`src/rtl/control_sequencer.sv`:
```
// -----------------------------------------------------------------------------
// control_sequencer
//
// Hardwired Moore control unit for the dataPath. It fetches an instruction in
// T0-T2, waiting in T1 for memory when enabled. It then executes conditional
// branch, add-immediate, NOP or HALT in T3-T6 and keeps a saturating count of
// retired instructions.
//
// Ports
//   clk          in  : system clock, rising edge
//   reset        in  : asynchronous active-low reset
//   run          in  : permission to start / continue execution
//   ir           in  : instruction register contents (opcode in top OPC_W bits)
//   con_ff       in  : branch condition flip-flop
//   mem_ready    in  : memory read data valid
//   pc_out..ir_in out: datapath strobes
//   gra..con_in  out : register-select and operand strobes
//   control      out : ALU operation code
//   mdr_read     out : MDR mux select (01 = memory)
//   state        out : current state code
//   halted       out : high while in HALT
//   instr_count  out : saturating retired-instruction count
// -----------------------------------------------------------------------------
module control_sequencer #(
    parameter int               OPC_W       = 5,
    parameter logic [OPC_W-1:0] OPC_BR      = 5'd19,
    parameter logic [OPC_W-1:0] OPC_ADDI    = 5'd5,
    parameter logic [OPC_W-1:0] OPC_NOP     = 5'd26,
    parameter logic [OPC_W-1:0] OPC_HALT    = 5'd27,
    parameter logic [3:0]       ALU_ADD     = 4'd2,
    parameter bit               MEM_WAIT_EN = 1'b1,
    parameter int               CNT_W       = 16
) (
    input  logic             clk,
    input  logic             reset,
    input  logic             run,
    input  logic [31:0]      ir,
    input  logic             con_ff,
    input  logic             mem_ready,
    output logic             pc_out,
    output logic             mar_in,
    output logic             inc_pc,
    output logic             zlow_in,
    output logic             zlow_out,
    output logic             pc_in,
    output logic             read,
    output logic             mdr_in,
    output logic             mdr_out,
    output logic             ir_in,
    output logic             gra,
    output logic             grb,
    output logic             r_in,
    output logic             r_out,
    output logic             ba_out,
    output logic             y_in,
    output logic             c_out,
    output logic             con_in,
    output logic [3:0]       control,
    output logic [1:0]       mdr_read,
    output logic [3:0]       state,
    output logic             halted,
    output logic [CNT_W-1:0] instr_count
);

    typedef enum logic [3:0] {
        S_IDLE = 4'd0,
        S_T0   = 4'd1,
        S_T1   = 4'd2,
        S_T2   = 4'd3,
        S_T3   = 4'd4,
        S_T4   = 4'd5,
        S_T5   = 4'd6,
        S_T6   = 4'd7,
        S_HALT = 4'd8
    } state_t;

    state_t           state_q, state_d;
    logic             br_q, br_d;       // path taken out of T3: 1 = branch, 0 = ADDI
    logic [CNT_W-1:0] cnt_q, cnt_d;
    logic             retire;
    logic [OPC_W-1:0] opcode;
    logic             unused_ir;

    assign opcode    = ir[31:32-OPC_W];
    assign unused_ir = ^ir[31-OPC_W:0];

    always_ff @(posedge clk or negedge reset) begin
        if (!reset) begin
            state_q <= S_IDLE;
            br_q    <= 1'b0;
            cnt_q   <= '0;
        end else begin
            state_q <= state_d;
            br_q    <= br_d;
            cnt_q   <= cnt_d;
        end
    end

    // Next-state, path memory and retire counter
    always_comb begin
        state_d = state_q;
        br_d    = br_q;
        retire  = 1'b0;
        case (state_q)
            S_IDLE: if (run) state_d = S_T0;
            S_T0:   state_d = S_T1;
            S_T1:   if (!(MEM_WAIT_EN && !mem_ready)) state_d = S_T2;
            S_T2:   state_d = S_T3;
            S_T3: begin
                // Remember the path so T4/T5 do not depend on IR staying put.
                br_d = (opcode == OPC_BR);
                if (opcode == OPC_BR || opcode == OPC_ADDI) begin
                    state_d = S_T4;
                end else if (opcode == OPC_HALT) begin
                    state_d = S_HALT;
                    retire  = 1'b1;
                end else begin
                    retire  = 1'b1;   // NOP and any unlisted opcode
                end
            end
            S_T4:   state_d = S_T5;
            S_T5: begin
                if (br_q) state_d = S_T6;
                else      retire  = 1'b1;
            end
            S_T6:   retire  = 1'b1;
            S_HALT: state_d = S_HALT;
            default: state_d = S_IDLE;
        endcase

        // run only matters at retire; HALT is sticky until reset.
        if (retire && state_d != S_HALT) begin
            state_d = run ? S_T0 : S_IDLE;
        end

        cnt_d = cnt_q;
        if (retire && cnt_q != {CNT_W{1'b1}}) begin
            cnt_d = cnt_q + CNT_W'(1);
        end
    end

    // Moore output decode (pc_in in T6 follows con_ff)
    always_comb begin
        pc_out   = 1'b0;
        mar_in   = 1'b0;
        inc_pc   = 1'b0;
        zlow_in  = 1'b0;
        zlow_out = 1'b0;
        pc_in    = 1'b0;
        read     = 1'b0;
        mdr_in   = 1'b0;
        mdr_out  = 1'b0;
        ir_in    = 1'b0;
        gra      = 1'b0;
        grb      = 1'b0;
        r_in     = 1'b0;
        r_out    = 1'b0;
        ba_out   = 1'b0;
        y_in     = 1'b0;
        c_out    = 1'b0;
        con_in   = 1'b0;
        control  = 4'd0;
        mdr_read = 2'b00;
        case (state_q)
            S_T0: begin
                pc_out  = 1'b1;
                mar_in  = 1'b1;
                inc_pc  = 1'b1;
                zlow_in = 1'b1;
            end
            S_T1: begin
                // Re-loading PC while waiting is harmless: Z holds PC+1.
                zlow_out = 1'b1;
                pc_in    = 1'b1;
                read     = 1'b1;
                mdr_read = 2'b01;
                mdr_in   = 1'b1;
            end
            S_T2: begin
                mdr_out = 1'b1;
                ir_in   = 1'b1;
            end
            S_T3: begin
                if (opcode == OPC_BR) begin
                    gra    = 1'b1;
                    r_out  = 1'b1;
                    con_in = 1'b1;
                end else if (opcode == OPC_ADDI) begin
                    grb    = 1'b1;
                    ba_out = 1'b1;
                    y_in   = 1'b1;
                end
            end
            S_T4: begin
                if (br_q) begin
                    pc_out  = 1'b1;
                    y_in    = 1'b1;
                end else begin
                    c_out   = 1'b1;
                    control = ALU_ADD;
                    zlow_in = 1'b1;
                end
            end
            S_T5: begin
                if (br_q) begin
                    c_out    = 1'b1;
                    control  = ALU_ADD;
                    zlow_in  = 1'b1;
                end else begin
                    zlow_out = 1'b1;
                    gra      = 1'b1;
                    r_in     = 1'b1;
                end
            end
            S_T6: begin
                zlow_out = 1'b1;
                pc_in    = con_ff;
            end
            default: ;
        endcase
    end

    assign state       = state_q;
    assign halted      = (state_q == S_HALT);
    assign instr_count = cnt_q;

endmodule

```
`config.mk`:
```
export PLATFORM = ihp-sg13g2
export DESIGN_NAME = control_sequencer
export DESIGN_NICKNAME = d
export VERILOG_FILES = /design/src/rtl/control_sequencer.sv
export SDC_FILE = /design/constraint.sdc
export NUM_CORES = 1
export LEC_CHECK = 0
export BUFFER_PORTS_ARGS = -buffer_cell sg13g2_buf_2
export CELL_PAD_IN_SITES_DETAIL_PLACEMENT = 1
export CELL_PAD_IN_SITES_GLOBAL_PLACEMENT = 1
export CORE_ASPECT_RATIO = 0.6
export CORE_UTILIZATION = 31
export CTS_CLUSTER_DIAMETER = 40
export DETAILED_ROUTE_END_ITERATION = 6
export MAX_ROUTING_LAYER = Metal4
export PLACE_DENSITY_LB_ADDON = 0.1
export SYNTH_ARGS = -nofsm -noshare
export SYNTH_HDL_FRONTEND = slang
export SYNTH_SLANG_ARGS = --single-unit
```
`constraint.sdc`:
```
create_clock -name clk -period 1.1 [get_ports clk]
set_input_delay 0.055 -clock clk [delete_from_list [all_inputs] [get_ports clk]]
set_output_delay 0.055 -clock clk [all_outputs]
set_load 0.01 [all_outputs]
```
==> results.md, run 1 <==
- Post-layout nets: ~280
- Crit start category: flop
- Worst Path Max Fanout: 3
- Internal power: 2.06 mW
- Post-DR wirelength/cell: 25.3 um
- CTS max path bufs: 2
- Tapcell count: 0
- CTS tree: built
- Metal2 wire length: 3390 um
- Worst Path Class, Setup: flop to output port
- Share of layout cells above drive strength 1: a little under two fifths
- Dpl hpwl: around 5100 um
- Syn_area_per_cell: 15.5 um^2
- Mapped Area: 2410 um^2
- Pin count of the biggest net entering global routing: 9
- Initial core utilization: 33.1%
- Top-count cell post-synth: dfrbpq_1
- Post-place setup slack: -0.0164 ns
- Seq pwr share: a little under half
- RePlAce Congestion: 0.601
- Vias in the first global route: 1,486
- Clock share of power: approximately 12%
- Failing checks: setup timing
- Clock skew: 0.00270 ns
- Post-synthesis sequential area ratio: 42.7%
- Critical path origin: state[3]
- YS warnings: 1
- CP endpoint kind: output port
- Port Buffers: 50
- Vias/cell: 5.40
- DRT iter0 DRCs: 29
- Post-route cell area: 3320 um^2
- Max Cap Viol: 0
- # rows: 17
- Reg clk slew, reported paths: ~0.040 ns
- Clk sinks: 21
- Remaining DRCs: 0
- Pins over their fanout limit: 0
- Vias: 1,339
- Share of the synthesized area in the top cell type: 42.7%
- CP required: roughly 1.0 ns
- Final setup vio count: 5
- Metal4 wire length: 31 um
- DR pass1 iterations: 4
- Root buffer cell: buf_4
- Die Y: 103 um
- Fin worst setup slack: -0.0189 ns
- Logic pwr share: 42.7%
- Post-Syn Instances: 156
- Top cells by area, synth: dfrbpq_1 43%, xnor2_1 5.4%, buf_1 4.2%
- Synthesis-to-finish area growth: 37.6%
- Switching power share of the total: 29.4%
- Global-route wire length before repair: 9700 um
- DP Area: about 3000 um^2
- Yosys reg bits: 21
- Metal3 Wirelength: 2850 um
- Remaining global-route overflow: 0
- Net Switching: 0.860 mW
- Worst reg2reg setup slack: 0 ns
- Clk Latency, worst-skew pair: 0.19 ns
- Final Max Tran Viols: 0
- Post-synth cell types: 31
- Final Hold Viols: 0
- ANT nets after route: 0
- Worst-Margin Slew: between 0.2 and 0.25 ns
- Hold Path Class: input pin to asynchronous set/reset pin
- Die X-Extent: 149 um
- Ports: 82
- Fmax: 894 MHz
- Cts hold-fix bufs: 0
- Power per Cell Area: slightly below 900 nW/um^2
- Final min period: roughly 1.1 ns
- Crit share post-route: 102%
- Leak pwr: about 240 nW
- Core area: 7280 um^2
- Maximum VDD drop: 6.08 mV
- Post-synth top cells: 21 x dfrbpq_1, 14 x buf_1, 10 x nor2_1, 10 x o21ai_1
- Tot GR Track Use: between 7 and 8%
- Status: finished with violations
- TritonCTS Buffers: 5
- Slew HR: 91.6%
- WP data arrival: between 1 and 1.5 ns
- CTS H-tree depth: 2
- Final wirelength: around 6300 um
- Post-synth top flop: dfrbpq_1
- Antenna diodes: 0
- Die ar.: 15,400 um^2
- Unrepaired setup endpoints after global routing: true
- FF-to-FF Start: state[1]
- Initial antenna violation count: 0
- Cell taking the most area after synthesis: dfrbpq_1
[area by class of cell]
class	instances	area [um^2]
fillers	541	3960
repair buffers	99	927
tie cells	4	29.0
inverters	6	34.5
flip-flops and latches	21	1040
clock inverters	3	16.3
multi-input cells	110	1200
clock buffers	5	72.6
[power by group through the flow]
stage          sequential (mW)  clock, mW  combinational [mW]
4_1_cts                   1.32      0.374                1.23
3_5_place_dp              1.32          0                1.12
3_3_place_gp              1.32          0                1.10
2_1_floorplan             1.38          0               0.597
5_1_grt                   1.34      0.408                1.37
6_report                  1.32      0.356                1.25
[cells by family (layout without fill, tap and decap cells)]
kind of cell,after synthesis,after routing,share of synthesized area (%)
AND/OR/NAND/NOR,79,79,31.6
other,1,4,0.301
AO/OA/AOI/OAI,17,17,7.15
flip-flops,21,21,42.7
multiplexers,3,3,2.26
XOR/XNOR,11,11,6.62
buffers and inverters,24,113,9.41
[what timing repair did]
action                                  CTS  global route
pin swaps                                 5             3
resized for setup                        15             9
setup buffers                             4             6
cloned                                    0             0
endpoints found under the setup margin   17            29
[worst paths after layout]
kind	endpoint	cells after the start
max in group asynchronous	instr_count[14]	2
hold reg to reg	instr_count[5]	1
setup reg to reg	instr_count[9]	8
min in group clk	state[0]	3
setup / recovery	ba_out	6
hold / removal	instr_count[8]	1
[layout by cell type, fill, tap and decap left out, types with 2 or more instances in the layout]
| master | n |
|---|---|
| and2_1 | 6 |
| nor3_1 | 5 |
| nand2b_1 | 5 |
| nand3b_1 | 2 |
| a21o_1 | 3 |
| inv_1 | 8 |
| a21oi_1 | 2 |
| nand3_1 | 9 |
| buf_4 | 7 |
| o21ai_1 | 10 |
| mux2_1 | 3 |
| nor2_1 | 9 |
| xor2_1 | 2 |
| nor3_2 | 4 |
| nand2_1 | 9 |
| buf_8 | 3 |
| or2_1 | 3 |
| nand4_1 | 9 |
| nor2b_1 | 3 |
| and4_1 | 5 |
| tielo | 4 |
| buf_2 | 59 |
| dfrbpq_2 | 8 |
| buf_1 | 34 |
| xnor2_1 | 9 |
| dfrbpq_1 | 13 |
| and3_1 | 2 |
[state kept, by name (all words and copies together), names as in the netlist]
name,flops
br_q,1
instr_count,16
state,4
[per-stage QoR]
step           power (mW)  instances  utilization (%)  setup TNS [ns]  hold slack [ns]
3_5_place_dp         2.44        233             41.8         -0.0314            0.247
6_report             2.92        248             45.6         -0.0546           0.0501
5_1_grt              3.12        248             45.6           -1.39           0.0335
2_1_floorplan        1.98        159                -               0            0.152
3_3_place_gp         2.42        233             41.8               0            0.245
4_1_cts              2.93        244             44.7        -0.00648           0.0425
[critical path, stage by stage (launching register included)]
cell and delay, ns:
dfrbpq_2 0.19, nand2b_1 0.11, nor4_2 0.23, inv_2 0.07, nor3_2 0.09, buf_1 0.10
buf_2 0.08
[per-layer routing]
| metal | GRT usage, % | part of all wire, % | vias to the layer above |
|---|---|---|---|
| Metal1 | - | - | 725 |
| Metal2 | 13.7 | 54 | 604 |
| Metal3 | 9.41 | 45 | 10 |
| Metal4 | 0 | 0.49 | 0 |
| Metal5 | - | 0 | - |
Power figures use the tool's default switching activity.
==> run 2: changes to the inputs <==
- CORE_ASPECT_RATIO: 0.6 -> 0.5
==> results.md, run 2 (synthesized netlist as in run 1, its figures left out) <==
- Status: complete, no violations
- Global-route wire length before repair: 9470 um
- Metal4 usage: 0%
- ANT nets after route: 0
- Commonest cells after routing, fill and taps aside: 60 x buf_2, 36 x buf_1, 13 x dfrbpq_1, 10 x o21ai_1
- Remaining DRCs: 0
- Clk sinks: 21
- Initial antenna violation count: 0
- # rows: 16
- Fmax: 939 MHz
- Initial core utilization: between 30 and 40%
- Reg clk slew, reported paths: approximately 0.05 ns
- Fin worst setup slack: 0.0355 ns
- Die X-Extent: 160 um
- Grt Metal2 use: between 10% and 20%
- Worst reg2reg setup slack: 0.04 ns
- Internal power: approximately 2.0 mW
- Die ar.: 15,600 um^2
- Switching power share of the total: 29.6%
- Max Cap Viol: 0
- R2R Path End: instr_count[12]
- Setup TNS: 0 ns
- Post-DR wirelength/cell: 23.5 um
- Synthesis-to-finish area growth: 36.5%
- Clock skew: 0.00352 ns
- Worst setup endpoint: instr_count[12]
- Logic pwr share: 40.5%
- Antenna diodes: 0
- DRT iter0 DRCs: 68
- Post-place setup slack: -0.00717 ns
- Total power: between 2 and 3 mW
- CTS max path bufs: 2
- Final Hold Viols: 0
- Vias/cell: 5.38
- Net Switching: about 0.83 mW
- FF-to-FF Start: instr_count[2]
- Worst-Margin Slew: 0.231 ns
- CTS H-tree depth: 2
- Clock share of power: 12.8%
- Unrepaired setup endpoints after global routing: true
- Worst Path Max Fanout: 6
- Busiest grt layer: Metal2
- CP required: 1.18 ns
- Metal3 global-route usage: 8.86%
- Clk Latency, worst-skew pair: 0.19 ns
- CTS tree: built
- Metal4 wire length: 0 um
- WP data arrival: 1.14 ns
- Remaining global-route overflow: 0
- Tapcell count: 0
- Final setup vio count: 0
- Final Max Tran Viols: 0
- Cts hold-fix bufs: 0
- CP endpoint kind: flop
- Die Y: between 90 and 100 um
- Maximum VDD drop: between 8 and 9 mV
- Tot GR Track Use: 7.46%
- Slew HR: 90.8%
- Leak pwr: 257 nW
- Metal2 wire length: 3050 um
- Pins over their fanout limit: 0
- Final core area utilization: 43.8%
- Pin count of the biggest net entering global routing: 9
- Critical path origin: instr_count[2]
- Post-layout nets: 286
- Vias: between 1,000 and 1,500
- Ports: 82
- Port Buffers: 50
- RePlAce Congestion: 0.656
- Largest register FFs: 16
- Hold Path Class: input pin to flop
- R2R depth: 5
- Core area: 7520 um^2
- Worst Path Class, Setup: flop to flop
- DR pass1 iterations: 4
- Hold Slack: slightly above 0.07 ns
- Power per Cell Area: 857 nW/um^2
- Crit share post-route: 96.8%
- Root buffer cell: buf_4
- Share of layout cells above drive strength 1: a little over a third
- Dpl hpwl: ~4800 um
- Final wirelength: 5880 um
- TritonCTS Buffers: 5
- Metal3 Wirelength: 2830 um
- Final min period: between 1 and 1.5 ns
- Commonest non-fill, non-tap cell in the layout: buf_2
- Vias in the first global route: 1,475
- Seq pwr share: 46.7%
- Crit start category: flop
[run 2: power groups by stage]
stage               combinational [mW]  sequential (mW)  clock [mW]
finish                            1.14             1.32       0.361
global placement                  1.03             1.32           0
global route                      1.28             1.33       0.409
floorplan                        0.597             1.38           0
detailed placement                1.06             1.32           0
CTS                               1.14             1.31       0.375
[run 2: per-stage QoR]
step                cell area (um^2)  instances
global placement                3000        231
floorplan                       2440        159
CTS                             3210        246
detailed placement              3000        231
global route                    3290        250
finish                          3290        250
[run 2: how the worst min path moves through the flow]
stage / from / end / slack, ns / depth (start not counted)
6_report: run / state[0] / 0.07 / 3
3_5_place_dp: run / state[0] / 0.27 / 3
2_1_floorplan: reset / br_q / 0.15 / 0
3_3_place_gp: run / state[0] / 0.26 / 3
4_1_cts: run / state[0] / 0.06 / 3
5_1_grt: reset / instr_count[9] / 0.08 / 1
[run 2: metal layers]
| layer | up-vias | share of wire (%) |
|---|---|---|
| Metal5 | - | 0 |
| Metal4 | 0 | 0 |
| Metal3 | 0 | 48 |
| Metal2 | 611 | 52 |
| Metal1 | 733 | - |
[run 2: area by class of cell]
type | count | area [um^2]
Clock buffer | 5 | 72.6
Clock inverter | 3 | 16.3
Fill cell | 561 | 4230
Inverter | 6 | 34.5
Multi-Input combinational cell | 110 | 1200
Sequential cell | 21 | 1040
Tie cell | 4 | 29.0
Timing Repair Buffer | 101 | 896
[run 2: repair_timing]
item,in CTS,in global routing
setup buffers,7,7
pin swaps,4,12
setup endpoints to repair,12,24
resized for setup,12,14
[run 2: critical path, cell delays in order, from the launching register on]
cell and delay [ns]:
dfrbpq_2 0.19, and4_1 0.17, and3_2 0.19, buf_2 0.10, nand4_1 0.14, mux2_1 0.16
